===== src/rtl/lsu_pkg.sv =====
// Shared load/store-unit definitions: load opcodes, controller states and
// the access-size helper used for alignment checks.
package lsu_pkg;

  localparam logic [2:0] LD_LB  = 3'd0;
  localparam logic [2:0] LD_LH  = 3'd1;
  localparam logic [2:0] LD_LW  = 3'd2;
  localparam logic [2:0] LD_LD  = 3'd3;
  localparam logic [2:0] LD_LBU = 3'd4;
  localparam logic [2:0] LD_LHU = 3'd5;
  localparam logic [2:0] LD_LWU = 3'd6;

  typedef enum logic [2:0] {
    OP_LB   = 3'd0,
    OP_LH   = 3'd1,
    OP_LW   = 3'd2,
    OP_LD   = 3'd3,
    OP_LBU  = 3'd4,
    OP_LHU  = 3'd5,
    OP_LWU  = 3'd6,
    OP_RSVD = 3'd7
  } load_op_e;

  typedef enum logic [2:0] {
    S_IDLE,
    S_REQ0,
    S_WAIT0,
    S_REQ1,
    S_WAIT1,
    S_RESP
  } state_e;

  // Access size in bytes; funct3[1:0] encodes log2(size) for all loads.
  function automatic logic [3:0] access_bytes(input logic [2:0] funct3);
    case (funct3[1:0])
      2'd0:    return 4'd1;
      2'd1:    return 4'd2;
      2'd2:    return 4'd4;
      default: return 4'd8;
    endcase
  endfunction

endpackage


===== src/rtl/lsu_ld_extend.sv =====
// Load lane formatter: shifts a double-word window right by the byte
// offset, keeps the accessed lane and sign- or zero-extends it to DATA_W.
module lsu_ld_extend
  import lsu_pkg::*;
#(
  parameter int unsigned DATA_W = 32,
  localparam int unsigned OFF_W = $clog2(DATA_W / 8)
) (
  input  logic [2*DATA_W-1:0] din,
  input  logic [OFF_W-1:0]    offset,
  input  logic [2:0]          funct3,
  output logic [DATA_W-1:0]   dout
);

  logic [DATA_W-1:0] shifted;
  logic [DATA_W-1:0] mask;
  logic              sgn;

  // Extension as mask-and-fill so one body serves both data widths; a lane
  // as wide as DATA_W yields an all-ones mask and no fill.
  always_comb begin
    shifted = DATA_W'(din >> {offset, 3'b000});
    mask    = '1;
    sgn     = 1'b0;
    case (funct3)
      LD_LB:  begin mask = DATA_W'(64'hFF);        sgn = shifted[7];  end
      LD_LH:  begin mask = DATA_W'(64'hFFFF);      sgn = shifted[15]; end
      LD_LW:  begin mask = DATA_W'(64'hFFFF_FFFF); sgn = shifted[31]; end
      LD_LBU: mask = DATA_W'(64'hFF);
      LD_LHU: mask = DATA_W'(64'hFFFF);
      LD_LWU: mask = DATA_W'(64'hFFFF_FFFF);
      default: mask = '1;
    endcase
    dout = (shifted & mask) | (sgn ? ~mask : '0);
  end

endmodule


===== src/rtl/lsu_load_ctrl.sv =====
// Sequential LSU load path: one outstanding load, aligned word read over a
// valid/ready memory port, lane extraction and extension of the result.
// Optional build macro LSU_MISALIGN_SPLIT_EN: misaligned loads are serviced
// (two reads when crossing a word) instead of returning an error.
module lsu_load_ctrl
  import lsu_pkg::*;
#(
  parameter int unsigned DATA_W = 32,
  parameter int unsigned ADDR_W = 32
) (
  input  logic              clk,
  input  logic              rst,
  input  logic              req_valid,
  output logic              req_ready,
  input  logic [ADDR_W-1:0] req_addr,
  input  logic [2:0]        req_funct3,
  output logic              mem_req_valid,
  input  logic              mem_req_ready,
  output logic [ADDR_W-1:0] mem_req_addr,
  input  logic              mem_rsp_valid,
  input  logic [DATA_W-1:0] mem_rsp_data,
  output logic              rsp_valid,
  input  logic              rsp_ready,
  output logic [DATA_W-1:0] rsp_data,
  output logic              rsp_err
);

  localparam int unsigned NB    = DATA_W / 8;
  localparam int unsigned OFF_W = $clog2(NB);

  state_e              state;
  logic [OFF_W-1:0]    off_q;
  logic [2:0]          f3_q;
  logic [OFF_W-1:0]    req_off;
  logic [ADDR_W-1:0]   req_aligned;
  logic [3:0]          nbytes;
  logic [3:0]          off_ext;
  logic                illegal;
  logic                misaligned;
  logic [2*DATA_W-1:0] ext_in;
  logic [DATA_W-1:0]   lane;
`ifdef LSU_MISALIGN_SPLIT_EN
  logic                crosses;
  logic                split_q;
  logic [DATA_W-1:0]   lo_q;
`endif

  assign req_ready   = (state == S_IDLE);
  assign req_off     = req_addr[OFF_W-1:0];
  assign req_aligned = {req_addr[ADDR_W-1:OFF_W], {OFF_W{1'b0}}};

  // Classify the incoming request: legality, alignment and word crossing.
  always_comb begin
    nbytes     = access_bytes(req_funct3);
    off_ext    = 4'(req_off);
    misaligned = (off_ext & (nbytes - 4'd1)) != 4'd0;
    case (load_op_e'(req_funct3))
      OP_RSVD:       illegal = 1'b1;
      OP_LD, OP_LWU: illegal = (DATA_W == 32);
      default:       illegal = 1'b0;
    endcase
`ifdef LSU_MISALIGN_SPLIT_EN
    crosses = (5'(off_ext) + 5'(nbytes)) > 5'(NB);
`endif
  end

  // Extender window: {hi, lo} after a split read, otherwise the single word.
  always_comb begin
    ext_in               = '0;
    ext_in[DATA_W-1:0]   = mem_rsp_data;
`ifdef LSU_MISALIGN_SPLIT_EN
    if (state == S_WAIT1) ext_in = {mem_rsp_data, lo_q};
`endif
  end

  lsu_ld_extend #(.DATA_W(DATA_W)) u_extend (
    .din    (ext_in),
    .offset (off_q),
    .funct3 (f3_q),
    .dout   (lane)
  );

  // Load controller FSM with registered memory and response outputs.
  always_ff @(posedge clk) begin
    if (rst) begin
      state         <= S_IDLE;
      off_q         <= '0;
      f3_q          <= '0;
      mem_req_valid <= 1'b0;
      mem_req_addr  <= '0;
      rsp_valid     <= 1'b0;
      rsp_data      <= '0;
      rsp_err       <= 1'b0;
`ifdef LSU_MISALIGN_SPLIT_EN
      split_q       <= 1'b0;
      lo_q          <= '0;
`endif
    end else begin
      case (state)
        S_IDLE: begin
          if (req_valid) begin
            off_q <= req_off;
            f3_q  <= req_funct3;
            if (illegal) begin
              state     <= S_RESP;
              rsp_valid <= 1'b1;
              rsp_err   <= 1'b1;
              rsp_data  <= '0;
            end
`ifdef LSU_MISALIGN_SPLIT_EN
            else begin
              state         <= S_REQ0;
              mem_req_valid <= 1'b1;
              mem_req_addr  <= req_aligned;
              split_q       <= misaligned && crosses;
            end
`else
            else if (misaligned) begin
              state     <= S_RESP;
              rsp_valid <= 1'b1;
              rsp_err   <= 1'b1;
              rsp_data  <= '0;
            end else begin
              state         <= S_REQ0;
              mem_req_valid <= 1'b1;
              mem_req_addr  <= req_aligned;
            end
`endif
          end
        end
        S_REQ0: begin
          if (mem_req_ready) begin
            mem_req_valid <= 1'b0;
            state         <= S_WAIT0;
          end
        end
        S_WAIT0: begin
          if (mem_rsp_valid) begin
`ifdef LSU_MISALIGN_SPLIT_EN
            if (split_q) begin
              lo_q          <= mem_rsp_data;
              mem_req_valid <= 1'b1;
              mem_req_addr  <= mem_req_addr + ADDR_W'(NB);
              state         <= S_REQ1;
            end else
`endif
            begin
              rsp_data  <= lane;
              rsp_err   <= 1'b0;
              rsp_valid <= 1'b1;
              state     <= S_RESP;
            end
          end
        end
`ifdef LSU_MISALIGN_SPLIT_EN
        S_REQ1: begin
          if (mem_req_ready) begin
            mem_req_valid <= 1'b0;
            state         <= S_WAIT1;
          end
        end
        S_WAIT1: begin
          if (mem_rsp_valid) begin
            rsp_data  <= lane;
            rsp_err   <= 1'b0;
            rsp_valid <= 1'b1;
            state     <= S_RESP;
          end
        end
`endif
        S_RESP: begin
          if (rsp_ready) begin
            rsp_valid <= 1'b0;
            state     <= S_IDLE;
          end
        end
        default: state <= S_IDLE;
      endcase
    end
  end

endmodule


===== config.mk =====
export PLATFORM = ihp-sg13g2
export DESIGN_NAME = lsu_load_ctrl
export DESIGN_NICKNAME = d
export VERILOG_FILES = /design/src/rtl/lsu_pkg.sv /design/src/rtl/lsu_ld_extend.sv /design/src/rtl/lsu_load_ctrl.sv
export SDC_FILE = /design/constraint.sdc
export NUM_CORES = 1
export LEC_CHECK = 0
export ABC_AREA = 1
export BUFFER_PORTS_ARGS = -buffer_cell sg13g2_buf_2
export CELL_PAD_IN_SITES_DETAIL_PLACEMENT = 1
export CELL_PAD_IN_SITES_GLOBAL_PLACEMENT = 2
export CORE_UTILIZATION = 34
export CTS_CLUSTER_DIAMETER = 50
export DETAILED_ROUTE_END_ITERATION = 8
export MAX_ROUTING_LAYER = Metal4
export PLACE_DENSITY = 0.88
export SETUP_SLACK_MARGIN = 0.4
export SYNTH_ARGS = -nofsm -noshare
export SYNTH_HDL_FRONTEND = slang
export SYNTH_SLANG_ARGS = --single-unit

===== constraint.sdc =====
create_clock -name clk -period 1.9 [get_ports clk]
set_input_delay 0.38 -clock clk [delete_from_list [all_inputs] [get_ports clk]]
set_output_delay 0.38 -clock clk [all_outputs]
set_load 0.01 [all_outputs]

===== ihp-sg13g2_excerpts/config.mk =====
# From ihp-sg13g2/config.mk (excerpt)
# The design's config.mk overrides what is set with ?=.
export DONT_USE_CELLS += \
sg13g2_lgcp_1 \
sg13g2_sighold \
sg13g2_slgcp_1 \
sg13g2_dfrbp_2
export MIN_ROUTING_LAYER    ?= Metal2
export MAX_ROUTING_LAYER    ?= Metal5

===== ihp-sg13g2_excerpts/tech.lef =====
# From ihp-sg13g2/lef/sg13g2_tech.lef (excerpt)
LAYER Metal2
  TYPE ROUTING ;
  DIRECTION VERTICAL ;
  PITCH 0.48 ;
  WIDTH 0.20 ;
END Metal2
LAYER Metal3
  TYPE ROUTING ;
  DIRECTION HORIZONTAL ;
  PITCH 0.42 ;
  WIDTH 0.20 ;
END Metal3
LAYER Metal4
  TYPE ROUTING ;
  DIRECTION VERTICAL ;
  PITCH 0.48 ;
  WIDTH 0.20 ;
END Metal4
LAYER Metal5
  TYPE ROUTING ;
  DIRECTION HORIZONTAL ;
  PITCH 0.42 ;
  WIDTH 0.20 ;
END Metal5
# From ihp-sg13g2/lef/sg13g2_stdcell.lef (excerpt)
SITE CoreSite
  CLASS CORE ;
  SIZE 0.48 BY 3.78 ;
END CoreSite

===== ihp-sg13g2_excerpts/setRC.tcl =====
# From ihp-sg13g2/setRC.tcl (excerpt)
# kohm/um and pF/um, for estimates until the routed wires are extracted.
set_layer_rc -layer Metal2 -resistance 2.53519E-03 -capacitance 1.69121E-04
set_layer_rc -layer Metal3 -resistance 1.54329E-03 -capacitance 1.82832E-04
set_layer_rc -layer Metal4 -resistance 6.31424E-04 -capacitance 1.66454E-04
set_layer_rc -layer Metal5 -resistance 6.84051E-04 -capacitance 8.57431E-05
set_wire_rc -signal -resistance 2.07259E-03 -capacitance 1.73072E-04
set_wire_rc -clock -resistance 2.48603E-03 -capacitance 1.44812E-04

===== ihp-sg13g2_excerpts/cells.lib =====
/* An excerpt, not the whole library; the values are those that the flow read. It holds, for a
   selection of cell families, the type with the most instances after synthesis of run 1. It also
   covers part of the worst setup path after layout of run 1. Delay tables are given for some arcs
   of that path, cut to the rows and columns near its slews and loads. Of an arc's conditions, only
   those that set its delay on the path are kept. Other cells, attributes and tables are omitted. */
/* ihp-sg13g2/lib/sg13g2_stdcell_typ_1p20V_25C.lib */
library (sg13g2_stdcell_typ_1p20V_25C) {
  delay_model : table_lookup;
  capacitive_load_unit (1,pf);
  leakage_power_unit : "1pW";
  time_unit : "1ns";
  voltage_unit : "1V";
  nom_temperature : 25;
  nom_voltage : 1.2;
  operating_conditions (sg13g2_stdcell_typ_1p20V_25C) {
    process : 1;
    temperature : 25;
    voltage : 1.2;
  }
  lu_table_template (TIMING_DELAY_7x7ds1) {
    variable_1 : input_net_transition;
    variable_2 : total_output_net_capacitance;
  }
  cell (sg13g2_a21oi_1) {
    area : 9.072;
    cell_leakage_power : 114.477;
    pin (Y) {
      direction : "output";
      function : "!((A1*A2)+B1)";
      timing () {
        related_pin : "B1";
        timing_sense : negative_unate;
        timing_type : combinational;
        when : "(A1 * !A2)";
        cell_fall (TIMING_DELAY_7x7ds1) {
          index_1 ("0.0186, 0.0966, 0.174");
          index_2 ("0.001, 0.0234");
          values ( \
            "0.0222611, 0.0743531", \
            "0.0440485, 0.120523", \
            "0.0556424, 0.155019" \
          );
        }
      }
    }
    pin (A1) {
      direction : "input";
      capacitance : 0.00301392;
    }
    pin (A2) {
      direction : "input";
      capacitance : 0.00304949;
    }
    pin (B1) {
      direction : "input";
      capacitance : 0.00287829;
    }
  }
  cell (sg13g2_buf_4) {
    area : 14.5152;
    pin (X) {
      direction : "output";
      function : "A";
      timing () {
        related_pin : "A";
        timing_sense : positive_unate;
        timing_type : combinational;
        cell_fall (TIMING_DELAY_7x7ds1) {
          index_1 ("0.174, 0.3294");
          index_2 ("0.001, 0.0936, 0.156");
          values ( \
            "0.124525, 0.191821, 0.227359", \
            "0.159644, 0.231784, 0.267445" \
          );
        }
      }
    }
    pin (A) {
      direction : "input";
      capacitance : 0.00370215;
    }
  }
  cell (sg13g2_dfrbpq_1) {
    area : 48.9888;
    cell_leakage_power : 510.516;
    pin (Q) {
      direction : "output";
      function : "IQ";
      timing () {
        related_pin : "CLK";
        timing_sense : non_unate;
        timing_type : rising_edge;
        cell_fall (TIMING_DELAY_7x7ds1) {
          index_1 ("0.0186, 0.0966");
          index_2 ("0.001, 0.0234, 0.039");
          values ( \
            "0.154285, 0.209118, 0.243731", \
            "0.191894, 0.246853, 0.281603" \
          );
        }
      }
    }
    pin (CLK) {
      direction : "input";
      capacitance : 0.00276968;
    }
    pin (D) {
      direction : "input";
      capacitance : 0.00141962;
    }
    pin (RESET_B) {
      direction : "input";
      capacitance : 0.00508666;
    }
    ff (IQ,IQN) {
      clear : "RESET_B'";
      clocked_on : "CLK";
      next_state : "D";
    }
  }
  cell (sg13g2_nand2_1) {
    area : 7.2576;
    cell_leakage_power : 81.2456;
    pin (Y) {
      direction : "output";
      function : "!(A*B)";
      timing () {
        related_pin : "B";
        timing_sense : negative_unate;
        timing_type : combinational;
        cell_fall (TIMING_DELAY_7x7ds1) {
          index_1 ("0.174, 0.3294");
          index_2 ("0.0234, 0.039, 0.0648");
          values ( \
            "0.196359, 0.264002, 0.370969", \
            "0.247586, 0.323694, 0.43819" \
          );
        }
      }
    }
    pin (A) {
      direction : "input";
      capacitance : 0.00288593;
    }
    pin (B) {
      direction : "input";
      capacitance : 0.00297812;
    }
  }
  cell (sg13g2_nor2_1) {
    area : 7.2576;
    pin (Y) {
      direction : "output";
      function : "!(A+B)";
      timing () {
        related_pin : "B";
        timing_sense : negative_unate;
        timing_type : combinational;
        cell_rise (TIMING_DELAY_7x7ds1) {
          index_1 ("0.0186, 0.0966");
          index_2 ("0.001, 0.0234, 0.039");
          values ( \
            "0.0354437, 0.167884, 0.257977", \
            "0.0583183, 0.203188, 0.293381" \
          );
        }
      }
    }
    pin (A) {
      direction : "input";
      capacitance : 0.00304068;
    }
    pin (B) {
      direction : "input";
      capacitance : 0.00291906;
    }
  }
  cell (sg13g2_o21ai_1) {
    area : 9.072;
    pin (Y) {
      direction : "output";
      function : "!((A1+A2)*B1)";
      timing () {
        related_pin : "A2";
        timing_sense : negative_unate;
        timing_type : combinational;
        cell_rise (TIMING_DELAY_7x7ds1) {
          index_1 ("0.0966, 0.174");
          index_2 ("0.001, 0.0234");
          values ( \
            "0.0878974, 0.251992", \
            "0.108542, 0.286795" \
          );
        }
      }
    }
    pin (A1) {
      direction : "input";
      capacitance : 0.00337155;
    }
    pin (A2) {
      direction : "input";
      capacitance : 0.0033406;
    }
    pin (B1) {
      direction : "input";
      capacitance : 0.00320963;
    }
  }
}

Cells and area after synthesis of run 1, for the excerpt's cell types
{ "synth_cells_by_type": {"columns": ["cell", "count", "total_area_um2"], "rows": [
  ["nand2_1", 110, 798.3],
  ["a21oi_1", 81, 734.8],
  ["dfrbpq_1", 73, 3576.2],
  ["o21ai_1", 60, 544.3],
  ["nor2_1", 6, 43.5],
  ["buf_4", 1, 14.5],
  ["other types (18)", 156, 1268.3],
  ["total", 487, 6980.0]
]} }

Slew, load and delay along the final worst setup path of run 1
With extracted wires. A load is pins plus wire; the timer also models wire resistance, so a delay can differ from the table's value at that load.
{ "layout_path_start": {"path_kind": "register to register", "launch_clock_arrival_ns": 0.2853} }
{ "layout_path_arcs": {"columns": ["cell", "arc", "edge_in_out", "input_wire_delay_ns", "input_transition_ns", "fanout", "load_pF", "cell_delay_ns"], "rows": [
  ["dfrbpq_1", "CLK->Q", "rise->fall", 0.0000, 0.0268, 3, 0.0158, 0.1944],
  ["nor2_2", "A->Y", "fall->rise", 0.0001, 0.0565, 3, 0.0156, 0.0966],
  ["nand2_1", "A->Y", "rise->fall", 0.0002, 0.0825, 2, 0.0074, 0.0798],
  ["nor2_1", "B->Y", "fall->rise", 0.0001, 0.0618, 5, 0.0249, 0.1961],
  ["nand2_1", "B->Y", "rise->fall", 0.0001, 0.2172, 7, 0.0295, 0.2378],
  ["buf_4", "A->X", "fall->fall", 0.0005, 0.1916, 6, 0.0261, 0.1467],
  ["buf_1", "A->X", "fall->fall", 0.0005, 0.0397, 8, 0.0334, 0.1393],
  ["o21ai_1", "A2->Y", "fall->rise", 0.0002, 0.1088, 1, 0.0051, 0.1218],
  ["a21oi_1", "B1->Y", "rise->fall", 0.0001, 0.0963, 1, 0.0047, 0.0564]
]} }
{ "layout_path_end": {"arrival_ns": 1.5561, "required_time_ns": 2.0675, "slack_ns": 0.5114} }

==> results of run 1 <==
routing by layer:
layer,part of all wire [%],vias to the layer above,global-route usage (%)
Metal5,0,-,-
Metal3,40,45,11.4
Metal2,58,1635,20.6
Metal4,1.7,0,0
Metal1,-,2061,-
placed cells by master (no fill, tap or decap):
cell | synthesis | layout
sg13g2_a21oi_2 | 1 | 1
sg13g2_nor3_1 | 2 | 2
sg13g2_nor2_2 | 2 | 2
sg13g2_inv_1 | 53 | 60
sg13g2_nor2b_1 | 2 | 2
sg13g2_buf_2 | 6 | 143
sg13g2_o21ai_1 | 60 | 60
sg13g2_nor2b_2 | 1 | 1
sg13g2_tielo | 1 | 2
sg13g2_buf_4 | 1 | 2
sg13g2_buf_8 | 2 | 2
sg13g2_nand2b_1 | 33 | 33
sg13g2_tiehi | 1 | 73
sg13g2_a21o_1 | 1 | 1
sg13g2_nand2_1 | 110 | 110
sg13g2_dfrbpq_1 | 73 | 73
sg13g2_nand3_1 | 14 | 14
sg13g2_a221oi_1 | 8 | 8
sg13g2_inv_2 | 2 | 2
sg13g2_buf_16 | 0 | 16
sg13g2_buf_1 | 23 | 38
sg13g2_and2_1 | 1 | 1
sg13g2_a21oi_1 | 81 | 81
sg13g2_nor2_1 | 6 | 6
sg13g2_nand2_2 | 3 | 3
registers in the layout (all words and copies together), names as in the netlist:
signal,count
rsp_data,32
mem_req_addr,30
f3_q,3
state,3
off_q,2
mem_req_valid,1
rsp_err,1
rsp_valid,1
power by group through the flow:
stage	Clock [W]	Combinational (W)	Sequential [W]
floorplan	0	0.000643	0.00241
global placement	0	0.00101	0.00240
detailed placement	0	0.00104	0.00241
CTS	0.00185	0.00105	0.00239
global route	0.00192	0.00119	0.00240
finish	0.00181	0.00104	0.00239
cell usage after synthesis:
master,instances,share of area (%)
sg13g2_a21oi_1,81,11
sg13g2_nor2b_2,1,0.18
sg13g2_inv_2,2,0.21
sg13g2_nor3_1,2,0.26
sg13g2_buf_2,6,0.78
sg13g2_nand2b_1,33,4.3
sg13g2_a21o_1,1,0.18
sg13g2_o21ai_1,60,7.8
sg13g2_nor2b_1,2,0.26
sg13g2_inv_1,53,4.1
sg13g2_nand2_2,3,0.47
sg13g2_tiehi,1,0.10
sg13g2_buf_1,23,2.4
sg13g2_nand2_1,110,11
sg13g2_dfrbpq_1,73,51
sg13g2_tielo,1,0.10
sg13g2_nor2_1,6,0.62
sg13g2_and2_1,1,0.13
sg13g2_a21oi_2,1,0.21
sg13g2_buf_4,1,0.21
sg13g2_buf_8,2,0.68
sg13g2_nand3_1,14,1.8
sg13g2_nor2_2,2,0.31
sg13g2_a221oi_1,8,1.7
layout make-up:
class                           count  share of cell area, %
Sequential cell                    73                   37.1
Multi-Input combinational cell    325                   29.1
Timing Repair Buffer              184                   16.9
Clock buffer                       17                   7.77
Tie cell                           75                   5.65
Inverter                           55                   3.14
Clock inverter                      7                  0.395
critical path, cell delays in order (launching register included):
cell and delay (ps):
sg13g2_dfrbpq_1 190, sg13g2_nor2_2 100, sg13g2_nand2_1 80, sg13g2_nor2_1 200, sg13g2_nand2_1 240, sg13g2_buf_4 150
sg13g2_buf_1 140, sg13g2_o21ai_1 120, sg13g2_a21oi_1 60
final timing paths:
check,to,depth (start not counted),from
max,mem_req_addr[15],8,state[0]
min,mem_req_valid,2,mem_req_ready
max reg2reg,mem_req_addr[15],8,state[0]
min reg2reg,mem_req_addr[20],2,mem_req_addr[20]
what timing repair did:
action                                  CTS  global route
endpoints found under the setup margin    0            16
resized for setup                         0             6
hold endpoints to repair                  0             0
logic make-up (layout without fill, tap and decap cells):
family	after synthesis	count (layout)
other	2	75
and+or+nand+nor	174	174
AOI/OAI and AO/OA	151	151
DFF	73	73
buffers and inverters	87	263
through the flow:
stage / setup slack, ps / utilization (%)
final: 511 / 48.3
after global routing: 399 / 48.3
after CTS: 471 / 48.3
after detailed placement: 389 / 44.3
after global placement: 446 / 44.3
after floorplan: 740 / -
==> metrics.yaml, run 1 <==
run_status: "finished, violations left"
violations: "fanout limit"
share_clk_of_total_power_pct: 34.6
wire_length_of_the_first_global_routing_pass_um: 27800
setup_viol: 0
row_count: 37
initialDrtViolationCount: 157
pin_count_of_the_biggest_net_entering_global_routing: 17
critical_path.startpoint_type: "flop"
place.detailed.hpwl_um: 15100
maxcap_viol_count: 0
floorplan.initialDensity_pct: 35.0
numPortBuffers: 138
net_switching_component_of_the_power_w: 0.00126
crit_path_end_kind: "flop"
num_antenna_cells: 0
postCtsSetupBuffers: 0
cts_tree: "done"
power.sequential.fraction_pct: 45.6
timing.setup.critical_path_class: "reg -> reg"
pin_count: 141
final-seq-area_sq_um: 3580
syn_avg_cell_area_sq_um: 14.3
count_of_inserted_tapcells: 0
synth.yosys.warnings: 1
synthDistinctLibCells: 24
placement.cell_area_sq_um: 8840
max-vdd-ir-drop_mv: 13.9
drt-total-wl_um: 18000
drv_fanout: 1
post_synth_inst_count: 487
p_per_area_nw_per_um2: 543
timing.max_slew.rel_slack_pct: 91.3
achievable-frequency_ghz: 0.720
total_power_w: 0.00524
timing.hold.ws_ps: 253
gp_congestion: 0.683
cp_data_arrival_time_ps: 1560
detail-route-antenna-nets: 0
synth-seq-cells: 73
area_delta_synth_final_pct: 38.1
worstHoldPathType: "in -> reg"
final_nets: 804
unrepaired_setup_endpoints_after_global_routing: "true"
placeableCoreArea_sq_um: 19900
wirelength_metal2_um: 10500
final.period_utilization_pct: 73.1
final_cells: 736
die_h_um: 178
metal3WireLength_um: 7190
synth-compound-area-share_pct: 20.4
finalWorstPathRequiredPeriod_ps: 1390
setup.reg_to_reg.worst_slack_ps: 510
tightestPinTransition_ps: 217
total_leakage_power_nw: 628
cts_hold_repair.buffers: 0
cts-buffers-inserted: 17
dieArea_sq_um: 31800
post_synthesis_simple_gate_area_fraction_pct: 19.8
dp_cells: 712
critical_path_required_ps: 2070
critPathMaxFanout: 8
clockRootBuffer: "sg13g2_buf_8"
route.detailed.wl_per_inst_um: 24.5
synth_sequential_area_ratio_pct: 51.2
cts_buffer_depth: 2
worst_clock_skew_ps: 10.1
htree_num_levels: 4
floorplan.die.width_um: 178
clock_latency_ps: 300
cell_internal_pwr_w: 0.00398
synth_comb_area_leader: "compound AO/OA/AOI/OAI gates"
synth.area.mux_share_pct: 0
yosys.area_share.xor_xnor_pct: 0
fin_tns_setup_ps: 0
grt_overflow_total: 0
report.final.hold_viol_count: 0
path_clk_slew_ps: 30
via_count: 3741
metal4_length_um: 300
final-max-slew-violation-count: 0
dr.pass1.iters: 4
switching_share_pct: 24.1
combPwrFrac_pct: 19.9
fin_area_sq_um: 9640
drt_drc_violations_left: 0
number_of_antenna_violations_at_the_first_check_in_global_routing: 0
num-fill-cells: 1453
clkSinkCount: 73
grt_usage_pct: 10.7
combined_area_of_the_multi_input_logic_cells_sq_um: 2800
cell_area_synth_sq_um: 6980
fraction_of_final_layout_cells_with_drive_strength_greater_than_1_pct: 23.4
grt_pass1_vias: 4064
post_drt_via_cell_ratio: 5.08
Note: power is estimated with default switching activity, not from simulation.
==> run 2, diff against run 1 <==
--- a/config.mk
+++ b/config.mk
@@ -9,11 +9,11 @@
 export BUFFER_PORTS_ARGS = -buffer_cell sg13g2_buf_2
 export CELL_PAD_IN_SITES_DETAIL_PLACEMENT = 1
 export CELL_PAD_IN_SITES_GLOBAL_PLACEMENT = 2
-export CORE_UTILIZATION = 34
+export CORE_UTILIZATION = 28
 export CTS_CLUSTER_DIAMETER = 50
 export DETAILED_ROUTE_END_ITERATION = 8
 export MAX_ROUTING_LAYER = Metal4
-export PLACE_DENSITY = 0.88
+export PLACE_DENSITY = 0.77
 export SETUP_SLACK_MARGIN = 0.4
 export SYNTH_ARGS = -nofsm -noshare
 export SYNTH_HDL_FRONTEND = slang
==> constraint.sdc (replaced) <==
create_clock -name clk -period 1.1 [get_ports clk]
set_input_delay 0.22 -clock clk [delete_from_list [all_inputs] [get_ports clk]]
set_output_delay 0.22 -clock clk [all_outputs]
set_load 0.01 [all_outputs]
==> run 2 against run 1 <==
Against the previous run: the run ends with fanout limit, setup timing unresolved; sequential share of layout area shrank 8.3 points; clock-buffer cell count grew 6; flip-flop and latch count is the same; critical endpoint is now state[1]; highest routed layer unchanged.
==> metrics.yaml, run 2 (same netlist as run 1, synthesis figures left out) <==
grt_pass1_vias: 4687  # +15%
critical_path_required_ps: 1270  # -800 ps
cts_tree: "done"
regMostFlops: "rsp_data"
cts_buffer_depth: 2  # unchanged
grt_overflow_total: 0  # unchanged
timing.setup.critical_path_class: "reg -> reg"
number_of_antenna_violations_at_the_first_check_in_global_routing: 0  # unchanged
timing.critical_path.mode_cell: "sg13g2_buf_1"
clockRootBuffer: "sg13g2_buf_8"
commonest_non_fill_non_tap_cell_in_the_layout: "sg13g2_buf_1"
timing.critical_path.cells: "nor2_2 -> inv_2 -> nor2_2 -> nand2b_1 -> buf_1 -> buf_1 -> buf_1 -> buf_1 -> buf_2 -> buf_1 -> buf_1 -> a21oi_1"
cts-buffers-inserted: 17  # unchanged
critPathMaxFanout: 3  # -5
setup_ws_ps: -92.4  # -604 ps
worst_clock_skew_ps: 5.65  # -4.46 ps
drv_fanout: 1  # unchanged
grt_usage_pct: 10.3  # -0.45 points
dieArea_sq_um: 37200  # +17%
cts_hold_repair.buffers: 0  # unchanged
final-seq-area_sq_um: 3660  # +2.2%
numPortBuffers: 138  # unchanged
row_count: 41  # +11%
fin_util_pct: 52.0  # +3.7 points
wirelength_metal2_um: 13100  # +25%
metal3WireLength_um: 8260  # +15%
final-max-slew-violation-count: 0  # unchanged
maxcap_viol_count: 0  # unchanged
path_clk_slew_ps: 30  # about the same
achievable-frequency_ghz: 0.839  # +16%
cp_data_arrival_time_ps: 1360  # -200 ps
gp_congestion: 0.675  # -1.1%
worstHoldPathType: "in -> reg"
clock_latency_ps: 300  # about the same
drt_drc_violations_left: 0  # unchanged
largestRegisters: "rsp_data (32), mem_req_addr (30)"
final_cell_mix: "sg13g2_buf_1, sg13g2_buf_2, sg13g2_nand2_2"
drt-total-wl_um: 21700  # +21%
detail-route-antenna-nets: 0  # unchanged
die_h_um: 193  # +8.2%
finalWorstPathRequiredPeriod_ps: 1190  # -196 ps
critical_path.startpoint_type: "flop"
num_antenna_cells: 0  # unchanged
final_cells: 885  # +20%
wire_length_of_the_first_global_routing_pass_um: 31400  # +13%
unrepaired_setup_endpoints_after_global_routing: "true"
total_leakage_power_nw: 754  # +20%
post_drt_via_cell_ratio: 4.89  # -3.9%
total_power_w: 0.0109  # +110%
setup_viol: 35  # +35
p_per_area_nw_per_um2: 856  # +58%
count_of_inserted_tapcells: 0  # unchanged
pin_count: 141  # unchanged
timing.max_slew.rel_slack_pct: 90.2  # -1.2 points
largest_register_ffs: 32  # unchanged
floorplan.die.width_um: 193  # +8.2%
cp_slowest_cell: "sg13g2_dfrbpq_2"
fraction_of_final_layout_cells_with_drive_strength_greater_than_1_pct: 42.3  # +19 points
place.detailed.hpwl_um: 15600  # +3.1%
violations: "fanout limit, setup timing"
final_nets: 947  # +18%
htree_num_levels: 4  # unchanged
area_delta_synth_final_pct: 81.9
crit_path_max_incr_delay_ps: 190  # -50 ps
max-vdd-ir-drop_mv: 52.2  # +270%
dp_cells: 741  # +4.1%
pre_cts_ws_ps: -98.8  # -487 ps
metal4_length_um: 325  # +8.3%
initialDrtViolationCount: 219  # +39%
report.final.hold_viol_count: 0  # unchanged
via_count: 4324  # +16%
crit_path_end_kind: "flop"
combined_area_of_the_multi_input_logic_cells_sq_um: 3260  # +16%
final.period_utilization_pct: 108  # +35 points
pin_count_of_the_biggest_net_entering_global_routing: 17  # unchanged
run_status: "finished, violations left"
route.detailed.wl_per_inst_um: 24.6  # +0.25%
dr.pass1.iters: 4  # unchanged
tightestPinTransition_ps: 247  # +29.6 ps
num-fill-cells: 1693  # +17%
fin_tns_setup_ps: -721  # -721 ps
floorplan.initialDensity_pct: 28.6  # -6.4 points
clkSinkCount: 73  # unchanged
placeableCoreArea_sq_um: 24400  # +22%
## run 2: changes by cell type in the layout (fill, tap and decap cells not counted), moves of 7 or more
cell	previous run	this run
sg13g2_buf_1	38	145
sg13g2_a21oi_2	1	29
sg13g2_dfrbpq_2	0	44
sg13g2_buf_2	143	113
sg13g2_nand2_1	110	37
sg13g2_dfrbpq_1	73	29
sg13g2_nand2_2	3	76
sg13g2_buf_8	2	62
sg13g2_buf_16	16	29
sg13g2_inv_1	60	53
sg13g2_a21oi_1	81	53
## run 2: final timing paths
| kind | from | end | slack, ps | cells after the start |
|---|---|---|---|---|
| hold reg to reg | mem_req_addr[25] | mem_req_addr[25] | 290 | 2 |
| hold / removal | mem_req_ready | mem_req_valid | 100 | 2 |
| setup reg to reg | state[0] | state[1] | -90 | 12 |
| setup / recovery | state[0] | state[1] | -90 | 12 |
## run 2: repair_timing
item	in CTS	in global routing
resized for setup	109	119
setup buffers	75	39
endpoints found under the hold margin	0	0
setup endpoints to repair	139	139
pin swaps	19	35
## run 2: metrics by stage
stage | area, sq um | hold slack [ps]
final | 12700 | 101
after detailed placement | 9380 | 278
after CTS | 11700 | 76.0
after global placement | 9380 | 275
after floorplan | 7820 | 290
after global routing | 12700 | 82.9
## run 2: layout make-up
class | count | share of cell area, %
clock inverters | 7 | 0.300
flip-flops and latches | 73 | 28.8
tie cells | 75 | 4.29
repair buffers | 327 | 32.1
inverters | 55 | 2.63
clock buffers | 23 | 6.24
multi-input cells | 325 | 25.6
## run 2: power breakdown
group | internal (W) | switching [W] | total [W]
sequential | 0.00405 | 0.000151 | 0.00420
combinational | 0.00182 | 0.00162 | 0.00344
clock | 0.00225 | 0.000984 | 0.00324
## run 2: routing by layer
metal	global-route usage (%)	share of wire, %	vias to the layer above
Metal5	-	0	-
Metal4	0.0839	1.5	0
Metal3	10.7	38	44
Metal2	20.0	60	1928
Metal1	-	-	2352
## run 2: critical path: cells and delay by family, from the launching register on
kind                   cells  cell delay (ps)
AND/OR/NAND/NOR            3              260
buffers and inverters      8              540
flip-flops                 1              190
AO/OA/AOI/OAI              1               60
==> run 3, diff against run 2 <==
--- a/config.mk
+++ b/config.mk
@@ -9,11 +9,12 @@
 export BUFFER_PORTS_ARGS = -buffer_cell sg13g2_buf_2
 export CELL_PAD_IN_SITES_DETAIL_PLACEMENT = 1
 export CELL_PAD_IN_SITES_GLOBAL_PLACEMENT = 2
-export CORE_UTILIZATION = 28
+export CORE_MARGIN = 20
+export CORE_UTILIZATION = 34
 export CTS_CLUSTER_DIAMETER = 50
 export DETAILED_ROUTE_END_ITERATION = 8
 export MAX_ROUTING_LAYER = Metal4
-export PLACE_DENSITY = 0.77
+export PLACE_DENSITY = 0.88
 export SETUP_SLACK_MARGIN = 0.4
 export SYNTH_ARGS = -nofsm -noshare
 export SYNTH_HDL_FRONTEND = slang
==> constraint.sdc (replaced) <==
create_clock -name clk -period 1.5 [get_ports clk]
set_input_delay 0.3 -clock clk [delete_from_list [all_inputs] [get_ports clk]]
set_output_delay 0.3 -clock clk [all_outputs]
set_load 0.01 [all_outputs]
==> run 3 against run 2 <==
Against the previous run: the run ends with fanout limit unresolved; die area is 9.7% lower; clock skew is 11 ps higher; sequential share of layout area is 3.8 points higher; critical path depth is 3 lower; non-clock buffer count is 97 lower; critical endpoint is now rsp_data[1].
==> metrics.yaml, run 3 (same netlist as run 1, synthesis figures left out) <==
run_status: "finished, violations left"
violations: "fanout limit"
crit_path_end_kind: "flop"
maxcap_viol_count: 0  # unchanged
cts_buffer_depth: 2  # unchanged
htree_num_levels: 4  # unchanged
fin_tns_setup_ps: 0  # +721 ps
final-max-slew-violation-count: 0  # unchanged
final.period_utilization_pct: 80.5  # -28 points
row_count: 37  # -9.8%
path_clk_slew_ps: 30  # about the same
metal4_length_um: 424  # +30%
cell_internal_pwr_w: 0.00568  # -30%
drt_drc_violations_left: 0  # unchanged
pin_count: 141  # unchanged
wirelength_metal2_um: 11900  # -9.5%
grt_usage_pct: 10.8  # +0.54 points
critPathMaxFanout: 8  # +5
critical_path.startpoint_type: "flop"
clock_latency_ps: 300  # about the same
floorplan.initialDensity_pct: 34.9  # +6.3 points
cts-buffers-inserted: 17  # unchanged
placeableCoreArea_sq_um: 20000  # -18%
metal3WireLength_um: 8130  # -1.6%
regMostFlops: "rsp_data"
cp_data_arrival_time_ps: 1380  # +20 ps
achievable-frequency_ghz: 0.828  # -1.3%
gp_congestion: 0.684  # +1.4%
combPwrFrac_pct: 29.4  # -2.2 points
final_cell_mix: "sg13g2_buf_2, sg13g2_nand2_1, sg13g2_tiehi"
grt_pass1_vias: 4277  # -8.7%
tightestPinTransition_ps: 248  # +0.766 ps
number_of_antenna_violations_at_the_first_check_in_global_routing: 0  # unchanged
critical_path_required_ps: 1670  # +400 ps
finalWorstPathRequiredPeriod_ps: 1210  # +15.6 ps
placement.cell_area_sq_um: 8880  # -5.3%
post_drt_via_cell_ratio: 5.18  # +5.9%
timing.hold.ws_ps: 188  # +86.7 ps
floorplan.die.width_um: 183  # -5.0%
cts_hold_repair.buffers: 0  # unchanged
share_clk_of_total_power_pct: 30.4  # +0.6 points
p_per_area_nw_per_um2: 689  # -20%
dr.pass1.iters: 5  # +1
count_of_inserted_tapcells: 0  # unchanged
max-vdd-ir-drop_mv: 11.6  # -78%
area_delta_synth_final_pct: 57.5
grt_overflow_total: 0  # unchanged
pin_count_of_the_biggest_net_entering_global_routing: 17  # unchanged
largest_register_ffs: 32  # unchanged
fraction_of_final_layout_cells_with_drive_strength_greater_than_1_pct: 36.6  # -5.7 points
detail-route-antenna-nets: 0  # unchanged
timing.max_slew.rel_slack_pct: 90.1  # about the same
total_power_w: 0.00758  # -30%
power.sequential.fraction_pct: 40.1  # +1.5 points
cts_tree: "done"
largestRegisters: "rsp_data (32), mem_req_addr (30)"
total_leakage_power_nw: 557  # -26%
place.detailed.hpwl_um: 15600  # -0.15%
setup_viol: 0  # -100%
die_h_um: 183  # -5.0%
worstHoldPathType: "in -> reg"
unrepaired_setup_endpoints_after_global_routing: "true"
report.final.hold_viol_count: 0  # unchanged
fin_area_sq_um: 11000  # -13%
route.detailed.wl_per_inst_um: 26.2  # +6.5%
switching_share_pct: 25.1  # -0.29 points
drv_fanout: 1  # unchanged
num_antenna_cells: 0  # unchanged
final_nets: 850  # -10%
maxUsedRoutingLayer: "Metal4"
worst_clock_skew_ps: 16.6  # +11.0 ps
clockRootBuffer: "sg13g2_buf_8"
via_count: 4047  # -6.4%
numPortBuffers: 138  # unchanged
dieArea_sq_um: 33600  # -9.7%
initialDrtViolationCount: 223  # +1.8%
commonest_non_fill_non_tap_cell_in_the_layout: "sg13g2_buf_2"
wire_length_of_the_first_global_routing_pass_um: 29600  # -5.8%
net_switching_component_of_the_power_w: 0.00190  # -31%
clkSinkCount: 73  # unchanged
drt-total-wl_um: 20500  # -5.9%
timing.setup.critical_path_class: "reg -> reg"
run 3: per-stage QoR:
stage / setup slack (ps) / utilization, % / cells
2_1_floorplan: 420 / - / 560
3_3_place_gp: 167 / 44.4 / 718
3_5_place_dp: 107 / 44.4 / 718
4_1_cts: 382 / 50.5 / 766
5_1_grt: 239 / 54.9 / 782
6_report: 292 / 54.9 / 782
run 3: power groups by stage:
stage	clock, W	sequential [W]	combinational (W)
2_1_floorplan	0	0.00306	0.000814
3_3_place_gp	0	0.00304	0.00130
3_5_place_dp	0	0.00305	0.00133
4_1_cts	0.00234	0.00304	0.00168
5_1_grt	0.00242	0.00306	0.00241
6_report	0.00231	0.00304	0.00223
run 3: repair_timing:
item | 4_1_cts | 5_1_grt
endpoints found under the setup margin | 60 | 66
pin swaps | 4 | 33
gates resized for setup | 47 | 113
setup buffers | 24 | 16
run 3: routing by layer:
metal	global-route usage, %	vias up
Metal1	-	2149
Metal4	0.121	0
Metal2	20.9	1837
Metal5	-	-
Metal3	11.3	61
run 3: layout make-up:
cell class	count	area [sq um]
Tie cell	75	544
Clock inverter	7	38.1
Multi-Input combinational cell	325	3110
Timing Repair Buffer	230	2620
Inverter	55	347
Clock buffer	17	749
Fill cell	1419	9010
Sequential cell	73	3580
run 3: worst max-delay path, stage by stage (launching register included):
cell and delay [ps]:
sg13g2_dfrbpq_2 190, sg13g2_inv_1 70, sg13g2_nand3_1 130, sg13g2_o21ai_1 220
sg13g2_nor2_2 110, sg13g2_nand2_2 70, sg13g2_buf_16 100, sg13g2_buf_16 80
sg13g2_nand2_1 50, sg13g2_a21oi_1 70
run 3: path summary, 6_finish.rpt:
| check | from | endpoint | slack [ps] | cells after the start |
|---|---|---|---|---|
| worst max-delay path | state[2] | rsp_data[1] | 290 | 9 |
| worst min-delay path | mem_req_ready | mem_req_valid | 190 | 2 |
| worst min register to register | mem_req_addr[18] | mem_req_addr[18] | 290 | 2 |
| worst max register to register | state[2] | rsp_data[1] | 290 | 9 |
